$ cat src/rtl/vga_rx_monitor.sv
// ---------------------------------------------------------------------------
// vga_rx_monitor
//   Receive-side checker for the VGA display path. Runs in the pixel clock
//   domain, follows the incoming HS/VS timing, rebuilds the raster position
//   and, once locked, publishes a per-frame checksum of the active area plus
//   the colour found at a probe coordinate.
//
// Ports
//   clk, rst_n            pixel clock, asynchronous active-low reset
//   vga_hs, vga_vs        syncs, active low
//   vga_r/g/b [3:0]       pixel colour
//   probe_x/y [9:0]       active-area coordinate to capture
//   locked                high while the lock FSM is in LOCKED (registered)
//   frame_valid           1-cycle pulse when frame_sum/probe_rgb update
//   frame_sum [23:0]      sum mod 2^24 of {r,g,b} over the active area
//   probe_rgb [11:0]      {r,g,b} at the probe coordinate, 0 if never hit
//   frame_count [15:0]    number of published frames (wraps)
//   sync_err              1-cycle pulse on loss of lock or timeout
//   meas_h_total [10:0]   last measured line period in clocks
//   meas_v_total [10:0]   last measured frame length in lines
// ---------------------------------------------------------------------------
module vga_rx_monitor #(
    parameter int H_TOTAL     = 800,
    parameter int V_TOTAL     = 525,
    parameter int H_OFFSET    = 144,
    parameter int V_OFFSET    = 35,
    parameter int H_ACTIVE    = 640,
    parameter int V_ACTIVE    = 480,
    parameter int LOCK_FRAMES = 2
) (
    input  logic        clk,
    input  logic        rst_n,
    input  logic        vga_hs,
    input  logic        vga_vs,
    input  logic [3:0]  vga_r,
    input  logic [3:0]  vga_g,
    input  logic [3:0]  vga_b,
    input  logic [9:0]  probe_x,
    input  logic [9:0]  probe_y,
    output logic        locked,
    output logic        frame_valid,
    output logic [23:0] frame_sum,
    output logic [11:0] probe_rgb,
    output logic [15:0] frame_count,
    output logic        sync_err,
    output logic [10:0] meas_h_total,
    output logic [10:0] meas_v_total
);

    typedef enum logic [1:0] {SEARCH = 2'd0, ACQUIRE = 2'd1, LOCKED = 2'd2} state_t;

    localparam int GW = (LOCK_FRAMES < 2) ? 1 : $clog2(LOCK_FRAMES + 1);

    localparam logic [10:0]   C_H_TOTAL   = 11'(H_TOTAL);
    localparam logic [10:0]   C_V_TOTAL   = 11'(V_TOTAL);
    localparam logic [10:0]   C_H_TIMEOUT = 11'(2 * H_TOTAL);
    localparam logic [10:0]   C_V_TIMEOUT = 11'(2 * V_TOTAL);
    localparam logic [10:0]   C_H_OFF     = 11'(H_OFFSET);
    localparam logic [10:0]   C_V_OFF     = 11'(V_OFFSET);
    localparam logic [10:0]   C_H_END     = 11'(H_OFFSET + H_ACTIVE);
    localparam logic [10:0]   C_V_END     = 11'(V_OFFSET + V_ACTIVE);
    localparam logic [10:0]   C_CNT_MAX   = 11'h7FF;
    localparam logic [GW-1:0] C_LOCK      = GW'(LOCK_FRAMES);

    // Registers
    state_t         r_state;
    logic [GW-1:0]  r_good_cnt;
    logic           r_hs_d, r_vs_d;
    logic [10:0]    r_h_cnt, r_v_cnt;
    logic           r_frame_bad;
    logic [23:0]    r_acc;
    logic [11:0]    r_probe_hold;
    logic           r_hit;
    logic           r_locked, r_frame_valid, r_sync_err;
    logic [23:0]    r_frame_sum;
    logic [11:0]    r_probe_rgb;
    logic [15:0]    r_frame_count;
    logic [10:0]    r_meas_h, r_meas_v;

    // Combinational signals
    logic           w_hs_fall, w_vs_fall;
    logic [10:0]    w_h_len, w_v_len;
    logic           w_h_bad, w_v_bad, w_timeout, w_lock_loss;
    logic           w_active, w_probe_hit;
    logic [10:0]    w_x, w_y;
    logic [11:0]    w_rgb;
    logic [GW-1:0]  w_good_inc;
    state_t         w_state_nxt;
    logic [GW-1:0]  w_good_nxt;
    logic           w_sync_err_nxt, w_publish;

    // Sync edges are detected against the current input so counters restart
    // on the same clock the falling edge arrives.
    assign w_hs_fall = r_hs_d & ~vga_hs;
    assign w_vs_fall = r_vs_d & ~vga_vs;

    // Period of the line/frame that ends at this edge.
    assign w_h_len = r_h_cnt + 11'd1;
    assign w_v_len = r_v_cnt + 11'd1;
    assign w_h_bad = (w_h_len != C_H_TOTAL);
    assign w_v_bad = (w_v_len != C_V_TOTAL);

    // Equality (not >=) so a stuck sync reports exactly one timeout.
    assign w_timeout   = (r_h_cnt == C_H_TIMEOUT) || (r_v_cnt == C_V_TIMEOUT);
    assign w_lock_loss = w_timeout || (w_hs_fall && w_h_bad) || (w_vs_fall && w_v_bad);

    assign w_active    = (r_h_cnt >= C_H_OFF) && (r_h_cnt < C_H_END) &&
                         (r_v_cnt >= C_V_OFF) && (r_v_cnt < C_V_END);
    assign w_x         = r_h_cnt - C_H_OFF;
    assign w_y         = r_v_cnt - C_V_OFF;
    assign w_rgb       = {vga_r, vga_g, vga_b};
    assign w_probe_hit = w_active && (w_x == {1'b0, probe_x}) && (w_y == {1'b0, probe_y});
    assign w_good_inc  = r_good_cnt + GW'(1);

    // FSM: state register
    // NOTE: sequential state uses non-blocking assignments and an async reset
    // in the sensitivity list so every flop clears without a clock.
    always_ff @(posedge clk or negedge rst_n) begin
        if (!rst_n) begin
            r_state    <= SEARCH;
            r_good_cnt <= '0;
        end else begin
            r_state    <= w_state_nxt;
            r_good_cnt <= w_good_nxt;
        end
    end

    // FSM: next-state logic
    always_comb begin
        // NOTE: defaults first so no path leaves a variable unassigned (no latch).
        w_state_nxt = r_state;
        w_good_nxt  = r_good_cnt;
        unique case (r_state)
            SEARCH: begin
                if (w_vs_fall) begin
                    w_state_nxt = ACQUIRE;
                    w_good_nxt  = '0;
                end
            end
            ACQUIRE: begin
                if (w_timeout) begin
                    w_state_nxt = SEARCH;
                end else if (w_vs_fall) begin
                    if (!r_frame_bad && !w_v_bad) begin
                        w_good_nxt = w_good_inc;
                        if (w_good_inc == C_LOCK) w_state_nxt = LOCKED;
                    end else begin
                        w_good_nxt = '0;
                    end
                end
            end
            LOCKED: begin
                if (w_lock_loss) w_state_nxt = SEARCH;
            end
            default: w_state_nxt = SEARCH;
        endcase
    end

    // FSM: output decode (registered below). Loss of lock suppresses publish,
    // so sync_err and frame_valid are mutually exclusive.
    always_comb begin
        w_sync_err_nxt = ((r_state == LOCKED) && w_lock_loss) ||
                         ((r_state == ACQUIRE) && w_timeout);
        w_publish      = (r_state == LOCKED) && w_vs_fall && !w_lock_loss;
    end

    // Raster counters, frame accumulator and published outputs
    always_ff @(posedge clk or negedge rst_n) begin
        if (!rst_n) begin
            r_hs_d        <= 1'b1;
            r_vs_d        <= 1'b1;
            r_h_cnt       <= '0;
            r_v_cnt       <= '0;
            r_meas_h      <= '0;
            r_meas_v      <= '0;
            r_frame_bad   <= 1'b0;
            r_acc         <= '0;
            r_probe_hold  <= '0;
            r_hit         <= 1'b0;
            r_locked      <= 1'b0;
            r_sync_err    <= 1'b0;
            r_frame_valid <= 1'b0;
            r_frame_sum   <= '0;
            r_probe_rgb   <= '0;
            r_frame_count <= '0;
        end else begin
            r_hs_d <= vga_hs;
            r_vs_d <= vga_vs;

            if (w_hs_fall) begin
                r_h_cnt  <= '0;
                r_meas_h <= w_h_len;
            end else if (r_h_cnt != C_CNT_MAX) begin
                r_h_cnt <= r_h_cnt + 11'd1;
            end

            // A frame start also restarts the line count even if HS falls too.
            if (w_vs_fall) begin
                r_v_cnt  <= '0;
                r_meas_v <= w_v_len;
            end else if (w_hs_fall && (r_v_cnt != C_CNT_MAX)) begin
                r_v_cnt <= r_v_cnt + 11'd1;
            end

            if (w_vs_fall)                 r_frame_bad <= 1'b0;
            else if (w_hs_fall && w_h_bad) r_frame_bad <= 1'b1;

            // The publish below samples the old acc/hit on the same edge.
            if (w_vs_fall) begin
                r_acc <= '0;
                r_hit <= 1'b0;
            end else if (w_active) begin
                r_acc <= r_acc + 24'(w_rgb);
                if (w_probe_hit) begin
                    r_probe_hold <= w_rgb;
                    r_hit        <= 1'b1;
                end
            end

            r_locked      <= (r_state == LOCKED);
            r_sync_err    <= w_sync_err_nxt;
            r_frame_valid <= w_publish;
            if (w_publish) begin
                r_frame_sum   <= r_acc;
                r_probe_rgb   <= r_hit ? r_probe_hold : 12'h000;
                r_frame_count <= r_frame_count + 16'd1;
            end
        end
    end

    assign locked       = r_locked;
    assign frame_valid  = r_frame_valid;
    assign frame_sum    = r_frame_sum;
    assign probe_rgb    = r_probe_rgb;
    assign frame_count  = r_frame_count;
    assign sync_err     = r_sync_err;
    assign meas_h_total = r_meas_h;
    assign meas_v_total = r_meas_v;

endmodule

$ cat config.mk
export PLATFORM = asap7
export DESIGN_NAME = vga_rx_monitor
export DESIGN_NICKNAME = d
export VERILOG_FILES = /design/src/rtl/vga_rx_monitor.sv
export SDC_FILE = /design/constraint.sdc
export NUM_CORES = 1
export LEC_CHECK = 0
export BUFFER_PORTS_ARGS = -buffer_cell BUFx2_ASAP7_75t_R
export CELL_PAD_IN_SITES_DETAIL_PLACEMENT = 1
export CELL_PAD_IN_SITES_GLOBAL_PLACEMENT = 1
export CORE_AREA = 1.5 1.5 17.4 17.6
export CORNER = TC
export CTS_CLUSTER_DIAMETER = 30
export DETAILED_ROUTE_END_ITERATION = 12
export DIE_AREA = 0 0 18.9 19.1
export PLACE_DENSITY = 0.82
export SKIP_LAST_GASP = 1
export SLEW_MARGIN = 20
export SYNTH_ARGS = -nofsm -noshare
export SYNTH_HDL_FRONTEND = slang
export SYNTH_SLANG_ARGS = --single-unit
export TNS_END_PERCENT = 1
$ cat constraint.sdc
# times in ps, capacitances in fF
create_clock -name clk -period 530 [get_ports clk]
set_input_delay 26.5 -clock clk [delete_from_list [all_inputs] [get_ports clk]]
set_output_delay 26.5 -clock clk [all_outputs]
set_load 5 [all_outputs]
==> flow_summary.ini, run 1 <==
[critical_path]
startpoint = r_v_cnt[1]$_DFFE_PN0P_
critPathKind = register to register
cp_top_family = simple AND/OR/NAND/NOR gates
crit_path_top_delay_cell = DFFASRHQNx1
cp-start-kind = register
crit_path_max_fanout = 28
arrival_ps = 550
r2r_start = r_v_cnt[1]$_DFFE_PN0P_
reg2reg_slack_ps = 45
cp.required_ps = 595
crit_buf_inv = 2
worst-path-stages = 10
r2r_cells = 10
critPathCapture = frame_sum[18]$_DFFE_PN0P_
path_cells = BUFx3 > OR5x1 > OR4x2 > AND3x1 > AO21x1 > AND5x2 > NAND3x2 > INVx6 > NAND2x1 > OA21x2
r2r-end = frame_sum[18]$_DFFE_PN0P_
crit_path_max_incr_delay_ps = 78
cp-end-kind = register

[drt]
via_count = 8273
drc = 0
drt_iter0_drc = 233
ant_nets = 0
wl_um = 2590
wl_m2_um = 962
post_drt_wl_per_cell_um = 2.11
dr.pass1.iters = 4
wl_m3_um = 1350
wl_m4_um = 211
vias_per_cell = 6.74

[sta]
rsz0062_at_grt = no
finalMaxSlewViolations = 0
setup_slack_ps = 45.4
worstMarginPinSlew_ps = 218
max_freq_mhz = 2060
fin_setup_tns_ps = 0
slew_headroom_pct = 31.9
period_needed_ps = 485
clock_skew_ps = 6.03
fin_crit_sh_pct = 91.4
hold_viol = 0
setup_viol = 0

[logic_synthesis]
seq_area_frac_synth_pct = 45.3
synth_cell_types = 45
synth_top_cell_area_share_pct = 45.3
async_flop_share_pct = 100
postSynthCellCount = 818
synth_area_leaders = DFFASRHQNx1 (45%), XNOR2x2 (7.6%), OA21x2 (5.1%)
synth.most_common_cell = DFFASRHQNx1
yosysWarningCount = 1
synth_top_area_cell = DFFASRHQNx1
ys.flop_type = DFFASRHQNx1
avgSynthCellArea_um2 = 0.146
synth_seq_cells = 143
netlist_area_um2 = 120
synthTopCellsByCount = DFFASRHQNx1 (143), INVx1 (118), OA21x2 (60), XNOR2x2 (57)

[grt]
use_m3_pct = 18.9
grt-ovfl-total = 0
busiest_layer = M3
m2_usage_pct = 18.7
grt_use_total_pct = 8.70
m4_usage_pct = 2.57
grt_first_pass_wirelength_um = 4120
grt_max_degree = 84
grt_pass1_vias = 8032

[power]
power.density_nw_per_um2 = 4460
p_int_w = 0.000417
seqPwrFrac_pct = 36.0
pwr-share-clk_pct = 47.1
leakage_nw = 116
share_comb_of_total_power_pct = 16.9
ir_drop_uv = 1740
switching_share_pct = 34.7
p_sw_w = 0.000222

[clock_tree]
clk_pin_slew_ps = 17
cts_tree = built
postCtsResizedCells = 0
cts_made_buffers = 17
clock_sinks = 143
cts_root_buf = BUFx4
cts_max_path_buffers = 2
clock_latency_ps = 85
cts_max_level = 4

[die]
coreArea_um2 = 253
die-area_um2 = 361
die_x_um = 18.9
initial_utilization_pct = 47.3
io_pins = 113
fp.dieH_um = 19.1
rows = 59

[worst_hold_path]
min_path_type = primary input to register

[placement]
port_buffers = 112
gp_congestion = 0.561
hpwlAfterDp_um = 1890
pre_cts_slack_ps = 60.7

[layout]
seq_area_um2 = 54.2
diodes = 0
fillerInstances = 1752
post_route_cells_drive_above_1_share_pct = 36.8
nets = 1134
multiInputGateArea_um2 = 55.7
areaGrowthSynthToFinish_pct = 19.7

[outcome]
outcome = completed

[flow_run]
drv_cap = 0
-- tightest hold or removal path, cell delays in order --
cell	delay [ps]
BUFx2	16
BUFx2	24
FAx1	24
OAI21x1	12
-- worst min-delay path by stage --
stage                      endpoint     start  cells after the start  slack (ps)
6_report       r_acc[1]$_DFFE_PN0P_  vga_b[1]                      4           5
5_1_grt        r_acc[1]$_DFFE_PN0P_  vga_b[1]                      4           2
4_1_cts        r_acc[1]$_DFFE_PN0P_  vga_b[1]                      4           2
3_5_place_dp       r_vs_d$_DFF_PN1_    vga_vs                      1          36
3_3_place_gp       r_hs_d$_DFF_PN1_    vga_hs                      1          36
2_1_floorplan      r_hs_d$_DFF_PN1_     rst_n                      0        -0.2
-- cell families after synthesis --
logic type	after synthesis	synth area share, %
other cells	1	0.0366
flops	143	45.3
buf+inv	164	8.03
compound gates	181	16.4
simple gates	244	18.9
xor+xnor	77	10.3
fa+ha+maj	8	0.939
-- layout make-up --
class | count | area share, %
clock buffers | 17 | 2.35
clock inverters | 15 | 1.95
inverters | 120 | 3.73
multi-input cells | 510 | 38.9
flip-flops and latches | 143 | 37.9
well taps | 118 | 2.40
tie cells | 143 | 4.37
repair buffers | 162 | 8.41
-- metal layers --
layer / vias to the layer above / part of all wire [%]
M7: - / 0
M6: 0 / 0
M5: 0 / 2.4
M4: 69 / 8.1
M3: 423 / 52
M2: 4662 / 37
M1: 3119 / -
-- metrics by stage --
step	instance area (um^2)	hold slack (ps)	utilization [%]	cells	total power, W
2_1_floorplan	126	-0.168	-	960	0.000313
3_3_place_gp	134	36.3	53.1	1160	0.000338
3_5_place_dp	134	36.4	53.1	1160	0.000338
6_report	143	5.01	56.6	1228	0.000639
5_1_grt	143	1.67	56.6	1228	0.000656
4_1_cts	143	1.57	56.6	1228	0.000641
-- timing repair --
item,CTS,global route
setup buffers,0,0
hold buffers,36,0
endpoints found under the hold margin,102,0
-- placed cells by master, fill, tap and decap left out, types with 15 or more instances in the layout --
cell type	instances
XOR2x2	18
NAND2x1	41
BUFx2	147
OA21x2	60
OAI21x1	32
BUFx10	16
OR2x2	15
INVx1	118
AND2x2	40
DFFASRHQNx1	143
AO21x1	50
XNOR2x2	57
AND3x1	50
OR3x1	47
TIEHIx1	143
-- state kept, by name (all words and copies together), names as in the netlist --
register,count
frame_sum,24
r_acc,24
frame_count,16
probe_rgb,12
r_probe_hold,12
meas_h_total,11
meas_v_total,11
r_h_cnt,11
r_v_cnt,11
r_good_cnt,2
r_state,2
frame_valid,1
locked,1
r_frame_bad,1
r_hit,1
r_hs_d,1
r_vs_d,1
sync_err,1
-- power groups by stage --
stage / combinational [W] / clock, W / sequential [W]
6_report: 0.000108 / 0.000301 / 0.000230
2_1_floorplan: 0.0000841 / 0 / 0.000229
3_5_place_dp: 0.000103 / 0 / 0.000235
3_3_place_gp: 0.000102 / 0 / 0.000235
5_1_grt: 0.000113 / 0.000312 / 0.000231
4_1_cts: 0.000108 / 0.000303 / 0.000230
(Power assumes the default switching activity.)
==> run 2, diff against run 1 <==
--- a/config.mk
+++ b/config.mk
@@ -5,14 +5,16 @@
 export SDC_FILE = /design/constraint.sdc
 export NUM_CORES = 1
 export LEC_CHECK = 0
+export ABC_AREA = 1
 export BUFFER_PORTS_ARGS = -buffer_cell BUFx2_ASAP7_75t_R
 export CELL_PAD_IN_SITES_DETAIL_PLACEMENT = 1
 export CELL_PAD_IN_SITES_GLOBAL_PLACEMENT = 1
-export CORE_AREA = 1.5 1.5 17.4 17.6
+export CORE_AREA = 1.5 1.5 18.9 19.1
 export CORNER = TC
 export CTS_CLUSTER_DIAMETER = 30
+export CTS_CLUSTER_SIZE = 25
 export DETAILED_ROUTE_END_ITERATION = 12
-export DIE_AREA = 0 0 18.9 19.1
+export DIE_AREA = 0 0 20.4 20.6
 export PLACE_DENSITY = 0.82
 export SKIP_LAST_GASP = 1
 export SLEW_MARGIN = 20
==> flow_summary.ini, run 2 <==
[outcome]
outcome = completed

[sta]
rsz0062_at_grt = no
slew_headroom_pct = 13.9
fin_crit_sh_pct = 86.9
fin_setup_tns_ps = 0
setup_viol = 0
whs_ps = 6.02
finalMaxSlewViolations = 0
max_freq_mhz = 2170
hold_viol = 0
clock_skew_ps = 7.86
worstMarginPinSlew_ps = 276
setup_slack_ps = 69.5
period_needed_ps = 460

[critical_path]
crit_path_top_delay_cell = DFFASRHQNx1
cp-start-kind = register
path_cells = NOR2x2 > NAND2x2 > NOR2x1 > NAND2x2 > INVx2 > NAND2x1 > NAND2x1 > NAND2x1 > AOI21x1 > NAND3x2 > BUFx10 > NOR2x1 > XOR2x2
arrival_ps = 526
cpMostUsedCell = NAND2x1
cp.required_ps = 595
cp-end-kind = register
crit_path_max_incr_delay_ps = 84
critPathKind = register to register
startpoint = r_h_cnt[0]$_DFFE_PN0P_
crit_path_max_fanout = 52
r2r_start = r_h_cnt[0]$_DFFE_PN0P_

[logic_synthesis]
netlist_area_um2 = 143
async_flop_share_pct = 100
yosysWarningCount = 1
synth_comb_area_leader = simple AND/OR/NAND/NOR gates
synth.most_common_cell = INVx1
synth_compound_area_share_pct = 14.7
synthAdderAreaFrac_pct = 0.142
ys.flop_type = DFFASRHQNx1
postSynthCellCount = 1048
synth_area_leaders = DFFASRHQNx1 (38%), NOR2x1 (9.8%), NOR3x1 (6.5%)
synthXorXnorAreaFrac_pct = 8.29
synth_top_cell_area_share_pct = 37.8
seq_area_frac_synth_pct = 37.8
synthSimpleGateAreaFrac_pct = 30.7
synthTopCellsByCount = INVx1 (181), NOR2x1 (160), DFFASRHQNx1 (143), AOI21x1 (69), NAND2x1 (62)
synth_seq_cells = 143
avgSynthCellArea_um2 = 0.137
synth_cell_types = 41
synth_top_area_cell = DFFASRHQNx1

[layout]
post_route_cells_drive_above_1_share_pct = 24.7
nets = 1367
diodes = 0
fin_cells = 1471
final_cell_mix = INVx1 (180), NOR2x1 (160), BUFx2 (150), DFFASRHQNx1 (143), TIEHIx1 (143)
areaGrowthSynthToFinish_pct = 17.5
final_common_cell = INVx1

[die]
coreArea_um2 = 300
die-area_um2 = 420
initial_utilization_pct = 47.7
fp.dieH_um = 20.6
io_pins = 113
die_x_um = 20.4
rows = 64

[worst_hold_path]
min_path_type = primary input to register
min_from = vga_g[3]

[power]
share_comb_of_total_power_pct = 43.6
ir_drop_uv = 2310
seqPwrFrac_pct = 30.7
p_sw_w = 0.000537
switching_share_pct = 44.1
leakage_nw = 116
pwr-share-clk_pct = 25.6
power.density_nw_per_um2 = 7230
p_int_w = 0.000681

[drt]
vias_per_cell = 6.58
wl_m3_um = 1610
highest-signal-layer = M5
drt_iter0_drc = 130
via_count = 9679
ant_nets = 0
post_drt_wl_per_cell_um = 2.04
wl_um = 3000
dr.pass1.iters = 3
wl_m4_um = 202
drc = 0
wl_m2_um = 1120

[placement]
pre_cts_slack_ps = 76.4
hpwlAfterDp_um = 2140
port_buffers = 112
gp_congestion = 0.549
place_inst = 1398

[clock_tree]
cts_setup_buffers = 0
cts_root_buf = BUFx4
cts_max_path_buffers = 2
cts_made_buffers = 17
clk_pin_slew_ps = 19
clock_latency_ps = 88
cts_tree = built
cts_max_level = 4
clock_sinks = 143

[grt]
grt_pass1_vias = 9495
grt_max_degree = 94
grt_use_total_pct = 8.72
grt-ovfl-total = 0
grt_first_pass_wirelength_um = 4780

[flow_run]
drv_cap = 0
[run 2: power by group through the flow]
stage	Sequential [W]	Clock (W)	Combinational [W]
4_1_cts	0.000375	0.000315	0.000534
3_5_place_dp	0.000381	0	0.000528
6_report	0.000374	0.000312	0.000532
3_3_place_gp	0.000379	0	0.000522
2_1_floorplan	0.000375	0	0.000416
5_1_grt	0.000379	0.000325	0.000560
[run 2: final cells by class]
cell class	instances	area, um^2
clock buffer	20	3.95
clock inverter	12	1.62
fill	2180	132
inverter	183	8.09
multi-input combinational	677	77.3
sequential	143	54.2
tap	128	3.73
tie	143	6.25
timing repair buffer	165	13.4
[run 2: path summary, 6_finish.rpt]
check	depth (start not counted)	endpoint	slack [ps]
worst max-delay path	13	frame_count[0]$_DFFE_PN0P_	70
worst min-delay path	5	r_probe_hold[7]$_DFFE_PN0P_	6
worst max register to register	13	frame_count[0]$_DFFE_PN0P_	70
worst min register to register	1	r_acc[11]$_DFFE_PN0P_	64
max in group asynchronous	8	frame_count[12]$_DFFE_PN0P_	384
min in group asynchronous	6	r_vs_d$_DFF_PN1_	21
[run 2: layer usage]
metal	global-route usage, %	vias up
M1	-	3713
M2	19.0	5511
M3	19.1	379
M4	2.16	76
M5	1.92	0
M6	0	0
M7	0	-
[run 2: kinds of logic after synthesis]
logic type                 Yosys count
AOI/OAI and AO/OA                  193
and+or+nand+nor                    409
other                                1
xor gates and xnor gates            74
adders and majority gates            1
DFF                                143
buffers and inverters              227
[run 2: critical path, delay by kind of cell, from the launching register on]
kind | cells | cell delay, ps
compound gates | 1 | 21
xor+xnor | 1 | 41
buf+inv | 2 | 58
flops | 1 | 84
simple gates | 9 | 219
[run 2: metrics by stage]
| stage | util [%] | total power, W | area [um^2] |
|---|---|---|---|
| after global placement | 53.0 | 0.000901 | 159 |
| after floorplan | - | 0.000791 | 150 |
| after CTS | 55.7 | 0.00122 | 167 |
| after detailed placement | 53.0 | 0.000909 | 159 |
| final | 56.1 | 0.00122 | 168 |
| after global routing | 56.1 | 0.00126 | 168 |
[run 2: what timing repair did]
action                                 CTS  global route
endpoints found under the hold margin   85            20
gates resized for setup                  0             0
hold buffers                            34             5
==> run 3, diff against run 2 <==
--- a/config.mk
+++ b/config.mk
@@ -9,12 +9,12 @@
 export BUFFER_PORTS_ARGS = -buffer_cell BUFx2_ASAP7_75t_R
 export CELL_PAD_IN_SITES_DETAIL_PLACEMENT = 1
 export CELL_PAD_IN_SITES_GLOBAL_PLACEMENT = 1
-export CORE_AREA = 1.5 1.5 18.9 19.1
+export CORE_AREA = 3 3 20.4 20.6
 export CORNER = TC
 export CTS_CLUSTER_DIAMETER = 30
 export CTS_CLUSTER_SIZE = 25
 export DETAILED_ROUTE_END_ITERATION = 12
-export DIE_AREA = 0 0 20.4 20.6
+export DIE_AREA = 0 0 23.4 23.6
 export PLACE_DENSITY = 0.82
 export SKIP_LAST_GASP = 1
 export SLEW_MARGIN = 20
==> flow_summary.ini, run 3 (synthesis results as in run 2) <==
[grt]
grt_max_degree = 72
grt_pass1_vias = 9248
grt_use_total_pct = 7.01
grt-ovfl-total = 0
grt_first_pass_wirelength_um = 5020

[power]
p_int_w = 0.000678
share_comb_of_total_power_pct = 43.9
ir_drop_uv = 2180
leakage_nw = 116
pwr-share-clk_pct = 25.0
switching_share_pct = 44.0
power.density_nw_per_um2 = 7210
p_sw_w = 0.000532
seqPwrFrac_pct = 31.1

[layout]
finalCoreUtilization_pct = 56.0
final_cell_mix = INVx1 (180), NOR2x1 (160), BUFx2 (150), DFFASRHQNx1 (143), TIEHIx1 (143)
post_route_cells_drive_above_1_share_pct = 24.7
final_common_cell = INVx1
fin_cells = 1471
final_area_um2 = 168
areaGrowthSynthToFinish_pct = 17.0
diodes = 0
nets = 1367

[critical_path]
cp-start-kind = register
crit_path_max_incr_delay_ps = 100
critPathKind = register to register
crit_path_top_delay_cell = DFFASRHQNx1
arrival_ps = 568
cp_top_family = simple AND/OR/NAND/NOR gates
crit_path_max_fanout = 52
crit_buf_inv = 1
cp-end-kind = register
path_cells = NOR2x1 > NAND2x2 > NOR2x1 > NAND2x1 > XOR2x2 > NAND3x1 > OAI21x1 > NAND3x2 > BUFx10 > NOR3x1 > NOR2x1
cpMostUsedCell = NOR2x1
cp.required_ps = 595

[sta]
period_needed_ps = 503
setup_slack_ps = 27.2
finalMaxSlewViolations = 0
setup_viol = 0
hold_viol = 0
fin_setup_tns_ps = 0
fin_crit_sh_pct = 94.9
max_freq_mhz = 1990
worstMarginPinSlew_ps = 189
slew_headroom_pct = 41.1
rsz0062_at_grt = no
clock_skew_ps = 6.53

[die]
rows = 64
coreArea_um2 = 300
initial_utilization_pct = 47.9
die-area_um2 = 552
fp.dieH_um = 23.6
io_pins = 113
die_x_um = 23.4

[clock_tree]
clk_pin_slew_ps = 18
cts_tree = built
clock_latency_ps = 87
clock_sinks = 143
cts_max_path_buffers = 2
cts_max_level = 4
cts_root_buf = BUFx4
cts_made_buffers = 17

[placement]
hpwlAfterDp_um = 2380
place_inst = 1398
gp_congestion = 0.537
place_area_um2 = 159
port_buffers = 112
pre_cts_slack_ps = 53.8

[drt]
wl_um = 3180
vias_per_cell = 6.54
via_count = 9624
wl_m4_um = 261
wl_m3_um = 1660
drt_iter0_drc = 147
dr.pass1.iters = 4
wl_m2_um = 1170
ant_nets = 0
drc = 0
post_drt_wl_per_cell_um = 2.16

[outcome]
outcome = completed

[flow_run]
drv_cap = 0

[worst_hold_path]
min_path_type = primary input to register
-- run 3: cell types whose count changed in the layout (fill, tap and decap cells not counted), sizes merged --
cell     before  now
CKINVDC       2    0
INV         193  194
BUF         185  186
-- run 3: layout make-up --
type	instances	area (um^2)
tie	143	6.25
clock buffer	21	3.99
timing repair buffer	165	13.3
multi-input combinational	677	77.3
inverter	183	8.09
sequential	143	54.2
tap	128	3.73
fill	2195	132
clock inverter	11	0.991
-- run 3: per-layer routing --
layer,global-route usage [%],vias up,part of all wire (%)
M7,0,-,0
M6,0,0,0
M5,1.42,0,2.5
M4,2.52,81,8.2
M3,15.2,359,52
M2,14.7,5472,37
M1,-,3712,-
-- run 3: worst register-to-register path: cells and delay by family, from the launching register on --
kind	cells	stage delay (ps)
and+or+nand+nor	8	283
xor gates and xnor gates	1	36
AOI/OAI and AO/OA	1	22
DFF	1	100
buffers and inverters	1	41
-- run 3: final timing paths --
path / slack (ps) / end / depth (start not counted) / start
max: 27 / frame_sum[22]$_DFFE_PN0P_ / 11 / r_v_cnt[0]$_DFFE_PN0P_
min: 6 / r_probe_hold[7]$_DFFE_PN0P_ / 5 / vga_g[3]
max reg2reg: 27 / frame_sum[22]$_DFFE_PN0P_ / 11 / r_v_cnt[0]$_DFFE_PN0P_
min reg2reg: 65 / r_acc[1]$_DFFE_PN0P_ / 1 / r_acc[1]$_DFFE_PN0P_
max in group asynchronous: 415 / r_v_cnt[5]$_DFFE_PN0P_ / 7 / rst_n
min in group asynchronous: 15 / frame_sum[10]$_DFFE_PN0P_ / 5 / rst_n
-- run 3: what timing repair did --
| action | in CTS | in global routing |
|---|---|---|
| setup endpoints to repair | 0 | 0 |
| hold buffers | 38 | 0 |
| hold endpoints to repair | 68 | 0 |
| gates resized for setup | 0 | 0 |
| setup buffers | 0 | 0 |
-- run 3: power groups by stage --
stage	Clock [W]	Combinational [W]	Sequential, W
final	0.000302	0.000531	0.000376
after global routing	0.000317	0.000565	0.000380
after CTS	0.000306	0.000540	0.000376
after detailed placement	0	0.000533	0.000382
after global placement	0	0.000526	0.000381
after floorplan	0	0.000416	0.000375
-- run 3: per-stage QoR --
| stage | hold WS [ps] | total power, W |
|---|---|---|
| after CTS | 5.38 | 0.00122 |
| final | 6.42 | 0.00121 |
| after global routing | 2.04 | 0.00126 |
| after detailed placement | 33.8 | 0.000915 |
| after floorplan | -0.168 | 0.000791 |
| after global placement | 34.0 | 0.000907 |
